--- src/rtl/traffic_phase_controller.sv ---
// Timed two-road phase sequencer with pedestrian, preempt and flash modes.
// Lamps and phase are registered from the next-state decode.
module traffic_phase_controller #(
  parameter int GREEN1_MIN = 8,
  parameter int GREEN2     = 6,
  parameter int YELLOW     = 2,
  parameter int ALLRED     = 1,
  parameter int WALK       = 4,
  parameter int FLASH_HALF = 2
) (
  input  logic       clk,
  input  logic       rst,
  input  logic       m,
  input  logic       s0,
  input  logic       s1,
  input  logic       s2,
  output logic       r1,
  output logic       y1,
  output logic       g1,
  output logic       r2,
  output logic       y2,
  output logic       g2,
  output logic       walk,
  output logic [2:0] phase
);

  localparam int M0 = (GREEN1_MIN > GREEN2) ? GREEN1_MIN : GREEN2;
  localparam int M1 = (YELLOW > ALLRED) ? YELLOW : ALLRED;
  localparam int M2 = (WALK > FLASH_HALF) ? WALK : FLASH_HALF;
  localparam int M3 = (M0 > M1) ? M0 : M1;
  localparam int MAXP = (M3 > M2) ? M3 : M2;
  localparam int TW = $clog2(MAXP + 1);
  localparam int FW = $clog2(FLASH_HALF + 1);

  localparam logic [TW-1:0] L_G1   = TW'(GREEN1_MIN - 1);
  localparam logic [TW-1:0] L_G2   = TW'(GREEN2 - 1);
  localparam logic [TW-1:0] L_Y    = TW'(YELLOW - 1);
  localparam logic [TW-1:0] L_AR   = TW'(ALLRED - 1);
  localparam logic [TW-1:0] L_WALK = TW'(WALK);
  localparam logic [TW-1:0] L_TMAX = {TW{1'b1}};
  localparam logic [FW-1:0] L_FH   = FW'(FLASH_HALF - 1);

  typedef enum logic [2:0] {
    G1    = 3'd0,
    Y1    = 3'd1,
    AR1   = 3'd2,
    G2    = 3'd3,
    Y2    = 3'd4,
    AR2   = 3'd5,
    FLASH = 3'd6
  } state_t;

  state_t        r_state;
  logic [TW-1:0] r_timer;
  logic [FW-1:0] r_fcnt;
  logic          r_ped;
  logic          r_grant;
  logic          r_flash;

  state_t        w_nstate;
  logic [TW-1:0] w_ntimer;
  logic [FW-1:0] w_nfcnt;
  logic          w_nped;
  logic          w_ngrant;
  logic          w_nflash;
  logic          w_serve;

  always_comb begin
    w_nstate = r_state;
    case (r_state)
      G1:    if (!s2 && r_timer >= L_G1 && (s0 || r_ped)) w_nstate = Y1;
      Y1:    if (r_timer == L_Y) w_nstate = AR1;
      AR1:   if (r_timer == L_AR) w_nstate = G2;
      G2:    if (s2 || r_timer == L_G2) w_nstate = Y2;
      Y2:    if (r_timer == L_Y) w_nstate = AR2;
      AR2:   if (r_timer == L_AR) w_nstate = G1;
      FLASH: w_nstate = AR2;
      default: w_nstate = G1;
    endcase
    if (m) w_nstate = FLASH;
  end

  always_comb begin
    w_serve  = (r_state == AR1) && (w_nstate == G2);
    w_ntimer = '0;
    if (w_nstate == r_state)
      w_ntimer = (r_timer == L_TMAX) ? r_timer : r_timer + 1'b1;
    w_nped   = w_serve ? 1'b0 : (r_ped | s1);
    w_ngrant = 1'b0;
    if (w_serve) w_ngrant = r_ped | s1;
    else if (w_nstate == G2) w_ngrant = r_grant;
    // flash starts lit and toggles every FLASH_HALF cycles
    w_nflash = 1'b0;
    w_nfcnt  = '0;
    if (w_nstate == FLASH) begin
      if (r_state != FLASH) begin
        w_nflash = 1'b1;
      end else if (r_fcnt == L_FH) begin
        w_nflash = ~r_flash;
      end else begin
        w_nflash = r_flash;
        w_nfcnt  = r_fcnt + 1'b1;
      end
    end
  end

  always_ff @(posedge clk) begin
    if (rst) begin
      r_state <= G1;
      r_timer <= '0;
      r_fcnt  <= '0;
      r_ped   <= 1'b0;
      r_grant <= 1'b0;
      r_flash <= 1'b0;
      phase   <= 3'd0;
      {r1, y1, g1, r2, y2, g2, walk} <= 7'b0011000;
    end else begin
      r_state <= w_nstate;
      r_timer <= w_ntimer;
      r_fcnt  <= w_nfcnt;
      r_ped   <= w_nped;
      r_grant <= w_ngrant;
      r_flash <= w_nflash;
      phase   <= w_nstate;
      {r1, y1, g1, r2, y2, g2, walk} <= 7'b0000000;
      case (w_nstate)
        G1:  {g1, r2} <= 2'b11;
        Y1:  {y1, r2} <= 2'b11;
        G2: begin
          {r1, g2} <= 2'b11;
          walk     <= w_ngrant && (w_ntimer < L_WALK);
        end
        Y2:  {r1, y2} <= 2'b11;
        FLASH: begin
          y1 <= w_nflash;
          y2 <= w_nflash;
        end
        default: {r1, r2} <= 2'b11;
      endcase
    end
  end

endmodule

--- config.mk ---
export PLATFORM = ihp-sg13g2
export DESIGN_NAME = traffic_phase_controller
export DESIGN_NICKNAME = d
export VERILOG_FILES = /design/src/rtl/traffic_phase_controller.sv
export SDC_FILE = /design/constraint.sdc
export NUM_CORES = 1
export LEC_CHECK = 0
export BUFFER_PORTS_ARGS = -buffer_cell sg13g2_buf_2
export CAP_MARGIN = 30
export CELL_PAD_IN_SITES_DETAIL_PLACEMENT = 0
export CELL_PAD_IN_SITES_GLOBAL_PLACEMENT = 1
export CORE_MARGIN = 20
export CORE_UTILIZATION = 30
export CTS_BUF_LIST = sg13g2_buf_8
export CTS_CLUSTER_SIZE = 4
export DETAILED_ROUTE_END_ITERATION = 10
export PLACE_DENSITY = 0.58
export RECOVER_POWER = 100
export SLEW_MARGIN = 20
export SYNTH_ARGS = -nofsm -noshare
export SYNTH_HDL_FRONTEND = slang
export SYNTH_SLANG_ARGS = --single-unit
--- constraint.sdc ---
create_clock -name clk -period 1.4 [get_ports clk]
set_clock_uncertainty 0.05 [all_clocks]
set_input_delay 0.07 -clock clk [delete_from_list [all_inputs] [get_ports clk]]
set_output_delay 0.07 -clock clk [all_outputs]
set_load 0.02 [all_outputs]
==> impl_metrics.csv, run 1 <==
group,metric,value,unit
outcome,status,"complete, no violations",
synth,synth_area_leaders,"dfrbpq_1, buf_8, o21ai_1",
cts,clk_pin_slew,30,ps
floorplan,die_w,121.7,um
final_layout,n_antenna_cell,0,
worst_setup_path,cp-end-kind,"flop",
cts,cts_sinks,19,
sta,maxSlewViolCount,0,
sta,fin_ws,50.37,ps
flow_run,maxCapViolCount,0,
synth,syn-cell-area,2001,sq um
route,drc,0,
worst_setup_path,r2r-end,"r_timer[0]",
worst_setup_path,arrival,1300,ps
sta,finalSetupViolations,0,
synth,avgSynthCellArea,16.14,sq um
power_and_ir_drop,ir_drop,3.763,mV
grt,grt_pass1_wl,5875,um
placement,dpl-instance-area,2215,sq um
grt,overflow,0,
cts,numCtsBuffers,5,
sta,rsz0062_at_grt,"true",
floorplan,ioPinCount,16,
placement,dp_hpwl,2978,um
worst_setup_path,critPathLaunchType,"flop",
placement,gp_congestion,0.4629,
sta,fanout_violations,0,
synth,ys_seq_area_frac,0.4651,
route,metal4_length,21,um
final_layout,layout.nets,183,
worst_setup_path,reg2reg_slack,50,ps
route,wl_metal2,2083,um
final_layout,area_growth,21.21,%
cts,cts_buffer_depth,2,
worst_setup_path,reg2reg_from,"r_timer[3]",
synth,synth.largest_area_cell,"dfrbpq_1",
placement,place_ws,51.36,ps
cts,hold_buffers,0,
route,dr.first_iter.drc_count,30,
worst_setup_path,cpMaxStageDelayCell,"dfrbpq_2",
worst_hold_path,holdPathEnd,"r_state[1]",
cts,ctsRootBufferMaster,"buf_8",
floorplan,rows,20,
sta,worstMarginPinSlew,245.5,ps
power_and_ir_drop,totalPowerFinal,1335,uW
route,vias,968,
sta,slew_headroom,0.9021,
sta,hold_viol_final,0,
cts,clock_latency,140,ps
grt,grt_usage,0.03688,
grt,first_global_vias,977,
floorplan,die-area,14800,sq um
synth,synth_cell_types,27,
worst_setup_path,crit_chain,"buf_8, or3_1, o21ai_1, a21o_1, a21oi_2, xnor2_1, nor3_1",
worst_setup_path,critPathKind,"reg -> reg",
grt,grt_max_degree,8,
cts,htree_levels,2,
worst_setup_path,critPathMaxFanout,6,
route,dr.pass1.iters,4,
route,vias_per_cell,5.500,
power_and_ir_drop,p_leak,0.2416,uW
floorplan,taps,0,
synth,synth_cells,124,
worst_hold_path,min_from,"rst",
final_layout,final_layout_size_suffix_gt1_frac,0.1307,
sta,period_share,0.9640,
power_and_ir_drop,cellPowerDensity,550.2,nW/um^2
worst_hold_path,min_path_type,"in -> reg",
worst_setup_path,slowest_delay,210,ps
synth,ys_ff_latch,19,
worst_hold_path,hold_depth,2,
sta,fin_crit,1350,ps
placement,io_buffers,15,
worst_setup_path,worstPathRequired,1350,ps
floorplan,initial_core_util,0.3263,
route,wl,3722,um
final_layout,postLayoutCellArea,2426,sq um
worst_setup_path,path_buf_inv,1,
floorplan,die_y,121.7,um
grt,antenna_found_initial,0,
synth,yosysWarnings,1,
sta,fmax,740.9,MHz
synth,synth_top_area_frac,0.4651,
route,post_drt_wl_per_cell,21.15,um
worst_setup_path,path_delay_family,"compound AO/OA/AOI/OAI gates",
route,wl_metal3,1616,um
cts,cts_tree,"built",
floorplan,core,6133,sq um
worst_setup_path,rr_worst_depth,7,
route,postRouteAntennaNets,0,
[layout by cell type, fill, tap and decap left out]
cell,count
nor4_1,3
or2_1,2
a21oi_2,1
dfrbpq_2,4
or2_2,1
buf_2,6
xnor2_1,3
tiehi,19
nor2_2,1
mux2_1,1
a221oi_1,2
inv_1,7
nor3_1,4
and2_1,7
nand2_1,8
buf_1,29
a21oi_1,7
a21o_1,6
dfrbpq_1,15
nor2_1,11
nor3_2,2
nand3b_1,2
and3_1,1
buf_8,6
nor4_2,1
or3_2,1
or3_1,2
nand3_1,6
nor2b_1,3
o21ai_1,11
nand2b_1,4
[what timing repair did]
action / CTS / global route
gates resized for setup: 0 / 10
setup endpoints to repair: 0 / 4
setup buffers: 0 / 7
[flip-flops by register name (all words and copies together), names as in the netlist]
signal / flops
r_fcnt: 2
y2: 1
r2: 1
walk: 1
y1: 1
g1: 1
r_grant: 1
g2: 1
r_ped: 1
r1: 1
r_timer: 4
r_flash: 1
r_state: 3
[kinds of logic (layout without fill, tap and decap cells)]
group                  Yosys count  count (layout)  synth area share
flip-flops                      19              19            0.4651
AND/OR/NAND/NOR                 59              59            0.2656
buffers and inverters           14              48           0.09338
AO/OA/AOI/OAI                   27              27            0.1414
XOR/XNOR                         3               3           0.02176
multiplexers                     1               1          0.009066
other                            1              19          0.003626
[cell usage after synthesis]
cell type,count
buf_1,1
xnor2_1,3
nand3_1,6
or2_1,2
nand3b_1,2
a221oi_1,2
or3_1,2
nor2_1,12
and2_1,7
nor4_1,4
o21ai_1,11
nor3_1,6
and3_1,1
dfrbpq_1,19
inv_1,6
a21oi_2,1
a21oi_1,7
or3_2,1
a21o_1,6
or2_2,1
nand2_1,8
buf_4,2
tiehi,1
nand2b_1,4
nor2b_1,3
buf_8,5
mux2_1,1
[worst max-delay path by stage]
stage               start         end  slack (ps)  cells after the start
5_1_grt        r_timer[0]  r_timer[0]         -20                      6
6_report       r_timer[3]  r_timer[0]          50                      7
4_1_cts        r_timer[3]  r_timer[2]          30                      7
3_3_place_gp   r_timer[3]  r_timer[2]          30                      7
2_1_floorplan  r_state[1]  r_timer[0]         130                      7
3_5_place_dp   r_timer[3]  r_timer[2]          50                      7
[layer usage]
metal / share of wire / up-vias / GRT usage
Metal1: - / 522 / -
Metal4: 0.0056 / 0 / 0
Metal3: 0.43 / 7 / 0.05836
Metal5: 0 / - / 0
Metal2: 0.56 / 439 / 0.09334
[report_power, final]
part / internal, uW / switching [uW] / total, uW
clock network: 265 / 143 / 408
logic: 57.6 / 92.3 / 150
registers: 766 / 11.3 / 777
total: 1090 / 246 / 1330
[per-stage QoR]
stage | hold WS, ps | TNS [ps] | utilization | std cells
6_report | 29.38 | 0 | 0.3956 | 176
5_1_grt | 38.36 | -42.47 | 0.3956 | 176
4_1_cts | 28.33 | 0 | 0.3814 | 169
3_5_place_dp | 176.2 | 0 | 0.3612 | 163
3_3_place_gp | 169.4 | 0 | 0.3612 | 163
2_1_floorplan | 75.85 | 0 | - | 142
[final cells by class]
class,count,area [sq um]
Fill cell,402,3707
Timing Repair Buffer,36,288.5
Multi-Input combinational cell,90,905.4
Clock buffer,5,117.9
Clock inverter,1,5.443
Inverter,6,32.66
Sequential cell,19,938.0
Tie cell,19,137.9
(Power assumes the default switching activity.)
==> run 2, diff against run 1 <==
--- a/config.mk
+++ b/config.mk
@@ -7,14 +7,12 @@
 export LEC_CHECK = 0
 export BUFFER_PORTS_ARGS = -buffer_cell sg13g2_buf_2
 export CAP_MARGIN = 30
-export CELL_PAD_IN_SITES_DETAIL_PLACEMENT = 0
-export CELL_PAD_IN_SITES_GLOBAL_PLACEMENT = 1
 export CORE_MARGIN = 20
 export CORE_UTILIZATION = 30
 export CTS_BUF_LIST = sg13g2_buf_8
 export CTS_CLUSTER_SIZE = 4
 export DETAILED_ROUTE_END_ITERATION = 10
-export PLACE_DENSITY = 0.58
+export PLACE_DENSITY = 0.48
 export RECOVER_POWER = 100
 export SLEW_MARGIN = 20
 export SYNTH_ARGS = -nofsm -noshare
==> impl_metrics.csv, run 2 (synthesis results as in run 1) <==
group,metric,value,unit
outcome,status,"complete, no violations",
cts,numCtsBuffers,5,
worst_hold_path,min_path_type,"in -> reg",
power_and_ir_drop,sw_frac_of_total,0.1851,
placement,gp_congestion,0.4637,
sta,hold_viol_final,0,
final_layout,postLayoutCellArea,2350,sq um
cts,clock_latency,140,ps
floorplan,rows,20,
floorplan,core,6133,sq um
sta,rsz0062_at_grt,"false",
floorplan,taps,0,
sta,period_share,0.9035,
power_and_ir_drop,switchingPower,247.2,uW
worst_setup_path,reg2reg_slack,140,ps
worst_hold_path,min_from,"rst",
route,drc,0,
final_layout,area_growth,17.41,%
worst_setup_path,critPathKind,"reg -> reg",
route,dr.pass1.iters,4,
cts,cts_tree,"built",
sta,fin_crit,1265,ps
route,post_drt_wl_per_cell,21.11,um
worst_setup_path,slowest_delay,240,ps
worst_setup_path,cpMaxStageDelayCell,"dfrbpq_1",
grt,grt_pass1_wl,5731,um
sta,slew_headroom,0.9149,
placement,dpl-instance-area,2210,sq um
cts,clk_pin_slew,30,ps
worst_setup_path,path_delay_family,"compound AO/OA/AOI/OAI gates",
grt,first_global_vias,982,
worst_setup_path,arrival,1230,ps
grt,grt_max_degree,9,
grt,grt_usage,0.03638,
final_layout,final_cell_mix,"buf_1, tiehi, dfrbpq_1, nor2_1, o21ai_1",
grt,overflow,0,
cts,hold_buffers,0,
sta,fin_ws,135.1,ps
floorplan,die_y,121.7,um
power_and_ir_drop,p_seq_frac,0.581,
worst_setup_path,critPathLaunchType,"flop",
route,wl_metal3,1580,um
route,wl_metal2,1934,um
route,vias_per_cell,5.456,
power_and_ir_drop,ir_drop,2.191,mV
sta,fanout_violations,0,
grt,antenna_found_initial,0,
worst_setup_path,cp-end-kind,"flop",
power_and_ir_drop,cellPowerDensity,568.2,nW/um^2
final_layout,layout.nets,176,
cts,cts_sinks,19,
floorplan,ioPinCount,16,
cts,ctsRootBufferMaster,"buf_8",
floorplan,initial_core_util,0.3263,
worst_setup_path,reg2reg_from,"r_state[0]",
worst_setup_path,crit_chain,"buf_1, inv_1, a21o_1, a21oi_1, nor2_1, o21ai_1, a21o_1",
route,postRouteAntennaNets,0,
final_layout,nFillCells,419,
placement,dp_hpwl,2852,um
worst_setup_path,path_buf_inv,2,
sta,worstMarginPinSlew,213.5,ps
sta,fmax,790.6,MHz
final_layout,top_register,"r_timer",
final_layout,final_layout_size_suffix_gt1_frac,0.1124,
worst_setup_path,worstPathRequired,1370,ps
power_and_ir_drop,combPwrFrac,0.110,
final_layout,largest_reg_flops,4,
power_and_ir_drop,internal_power,1088,uW
worst_setup_path,critPathMaxFanout,6,
sta,finalSetupViolations,0,
cts,htree_levels,2,
floorplan,die_w,121.7,um
route,metal4_length,53,um
cts,cts_buffer_depth,2,
final_layout,final_common_cell,"buf_1",
worst_setup_path,startpoint,"r_state[0]",
placement,place_ws,55.82,ps
placement,io_buffers,15,
route,vias,922,
sta,setup-tns-final,0,ps
power_and_ir_drop,clkPwrFrac,0.309,
route,dr.first_iter.drc_count,34,
sta,maxSlewViolCount,0,
final_layout,reg_top3,"r_timer x4, r_state x3, r_fcnt x2",
flow_run,maxCapViolCount,0,
power_and_ir_drop,p_leak,0.2404,uW
route,wl,3568,um
final_layout,n_antenna_cell,0,
worst_setup_path,crit_top_cell,"a21o_1",
floorplan,die-area,14800,sq um
[run 2: repair_timing]
item	in CTS	in global routing
endpoints found under the setup margin	0	5
resized for setup	0	5
setup buffers	0	1
[run 2: stage by stage]
step | hold slack, ps | cells | power [uW] | utilization
3_3_place_gp | 169.9 | 162 | 927.6 | 0.3604
2_1_floorplan | 75.85 | 142 | 889.2 | -
3_5_place_dp | 163.9 | 162 | 926.8 | 0.3604
6_report | 24.84 | 169 | 1335 | 0.3831
4_1_cts | 15.59 | 168 | 1345 | 0.3805
5_1_grt | 20.62 | 169 | 1387 | 0.3831
[run 2: final timing paths]
check | cells past startpoint | endpoint
hold reg to reg | 1 | r_fcnt[1]
hold / removal | 2 | r_state[1]
setup reg to reg | 7 | r2
setup / recovery | 7 | r2
[run 2: power groups by stage]
stage          sequential (uW)  combinational, uW  clock, uW
2_1_floorplan              788                101          0
3_3_place_gp               781                147          0
3_5_place_dp               781                146          0
4_1_cts                    775                146        423
5_1_grt                    778                164        446
6_report                   776                147        412
[run 2: cell type report]
class                   instances  area [sq um]  share of cell area
flip-flops and latches         19         934.4              0.3977
clock inverters                 1         5.443            0.002317
inverters                       6         32.66             0.01390
tie cells                      19         137.9             0.05869
repair buffers                 29         228.6             0.09730
multi-input cells              90         892.7              0.3799
clock buffers                   5         117.9             0.05019
[run 2: layer usage]
layer / up-vias / GRT usage / part of all wire
Metal2: 405 / 0.09008 / 0.54
Metal1: 508 / - / -
Metal5: - / 0 / 0
Metal3: 9 / 0.05910 / 0.44
Metal4: 0 / 0 / 0.015
==> run 3, diff against run 2 <==
--- a/config.mk
+++ b/config.mk
@@ -5,8 +5,8 @@
 export SDC_FILE = /design/constraint.sdc
 export NUM_CORES = 1
 export LEC_CHECK = 0
-export BUFFER_PORTS_ARGS = -buffer_cell sg13g2_buf_2
-export CAP_MARGIN = 30
+export BUFFER_PORTS_ARGS = -buffer_cell sg13g2_buf_1
+export CAP_MARGIN = 0
 export CORE_MARGIN = 20
 export CORE_UTILIZATION = 30
 export CTS_BUF_LIST = sg13g2_buf_8
==> impl_metrics.csv, run 3 (synthesis results as in run 1) <==
group,metric,value,unit
sta,rsz0062_at_grt,"true",
final_layout,largest_reg_flops,4,
final_layout,instances_no_fill,175,
worst_setup_path,worstPathRequired,1380,ps
worst_setup_path,critPathMaxFanout,6,
sta,worstMarginPinSlew,241.7,ps
power_and_ir_drop,sw_frac_of_total,0.1797,
worst_hold_path,min_path_type,"in -> reg",
placement,dp_hpwl,2977,um
power_and_ir_drop,p_leak,0.2393,uW
final_layout,postLayoutCellArea,2395,sq um
final_layout,top_register,"r_timer",
final_layout,area_growth,19.67,%
cts,clock_latency,140,ps
final_layout,layout.nets,182,
worst_setup_path,reg2reg_from,"r_state[0]",
worst_setup_path,cp-end-kind,"flop",
final_layout,final_common_cell,"buf_1",
grt,grt_pass1_wl,5817,um
floorplan,die_y,121.7,um
floorplan,rows,20,
sta,fin_crit,1328,ps
route,post_drt_wl_per_cell,20.66,um
cts,ctsRootBufferMaster,"buf_8",
cts,numCtsBuffers,5,
route,vias_per_cell,5.537,
final_layout,final_layout_size_suffix_gt1_frac,0.09143,
cts,cts_buffer_depth,2,
floorplan,die_w,121.7,um
route,postRouteAntennaNets,0,
floorplan,taps,0,
sta,period_share,0.9488,
worst_setup_path,critPathLaunchType,"flop",
grt,antenna_found_initial,0,
worst_setup_path,rr_worst_depth,7,
route,vias,969,
placement,dpl-instance-area,2210,sq um
sta,finalSetupViolations,0,
worst_hold_path,holdPathEnd,"r_state[1]",
route,dr.pass1.iters,4,
route,drc,0,
floorplan,initial_core_util,0.3263,
worst_setup_path,critPathKind,"reg -> reg",
worst_setup_path,reg2reg_slack,70,ps
floorplan,ioPinCount,16,
power_and_ir_drop,clkPwrFrac,0.301,
sta,maxSlewViolCount,0,
floorplan,core,6133,sq um
sta,hold_ws,46.15,ps
cts,htree_levels,2,
power_and_ir_drop,combPwrFrac,0.115,
sta,fmax,752.9,MHz
flow_run,maxCapViolCount,0,
final_layout,postLayoutCoreUtil,0.3905,
grt,grt_usage,0.03575,
cts,cts_tree,"built",
sta,slew_headroom,0.9036,
placement,io_buffers,15,
power_and_ir_drop,p_seq_frac,0.584,
final_layout,n_antenna_cell,0,
route,wl,3615,um
floorplan,die-area,14800,sq um
cts,cts_sinks,19,
grt,overflow,0,
grt,first_global_vias,997,
power_and_ir_drop,cellPowerDensity,554.6,nW/um^2
worst_hold_path,min_from,"rst",
cts,clk_pin_slew,30,ps
grt,grt_max_degree,8,
worst_setup_path,arrival,1300,ps
placement,gp_congestion,0.4634,
worst_setup_path,r2r-end,"walk",
final_layout,final_cell_mix,"buf_1, tiehi, dfrbpq_1, nor2_1, o21ai_1",
outcome,status,"complete, no violations",
final_layout,reg_top3,"r_timer x4, r_state x3, r_fcnt x2",
power_and_ir_drop,switchingPower,238.7,uW
sta,hold_viol_final,0,
sta,fanout_violations,0,
placement,place_inst,166,
worst_hold_path,hold_depth,2,
power_and_ir_drop,internal_power,1089,uW
power_and_ir_drop,ir_drop,2.778,mV
route,dr.first_iter.drc_count,51,
run 3: cell types whose count changed in the layout (fill, tap and decap cells not counted), sizes merged:
cell | previous run | this run
buf | 34 | 40
run 3: area by class of cell:
| type | instances | area (sq um) |
|---|---|---|
| fillers | 419 | 3738 |
| flip-flops and latches | 19 | 936.2 |
| multi-input cells | 90 | 892.7 |
| repair buffers | 35 | 272.2 |
| tie cells | 19 | 137.9 |
| clock buffers | 5 | 117.9 |
| inverters | 6 | 32.66 |
| clock inverters | 1 | 5.443 |
run 3: what timing repair did:
item                                    in CTS  in global routing
setup buffers                                0                  3
gates resized for setup                      0                  9
hold buffers                                 0                  0
hold endpoints to repair                     0                  0
endpoints found under the setup margin       0                  6
run 3: worst max-delay path by stage:
| stage | from | to |
|---|---|---|
| 2_1_floorplan | r_state[1] | r_timer[0] |
| 3_3_place_gp | r_timer[1] | walk |
| 3_5_place_dp | r_timer[3] | r_timer[0] |
| 4_1_cts | r_timer[3] | r_timer[0] |
| 5_1_grt | r_timer[1] | walk |
| 6_report | r_state[0] | walk |
run 3: per-stage QoR:
step	total power, uW	TNS, ps	setup slack [ps]
floorplan	889.2	0	125.2
global placement	925.1	0	58.54
detailed placement	924.3	0	27.87
CTS	1331	0	8.248
global route	1381	-116.3	-27.16
finish	1328	0	71.74
run 3: metal layers:
metal	global-route usage	vias to the layer above	wire, um
Metal1	-	526	-
Metal2	0.08225	420	1839
Metal3	0.06109	23	1660
Metal4	0.002285	0	115
Metal5	0	-	0
run 3: worst max-delay path: stages (launching register included):
cell and delay (ps):
dfrbpq_1 220, nor4_1 160, nor2b_1 140, a221oi_1 130
buf_1 110, a21oi_1 130, and3_1 180, and2_1 90
run 3: power groups by stage:
stage / registers (uW) / clock network [uW] / logic [uW]
floorplan: 788 / 0 / 101
global placement: 780 / 0 / 145
detailed placement: 780 / 0 / 144
CTS: 775 / 412 / 144
global route: 778 / 434 / 170
finish: 776 / 400 / 152
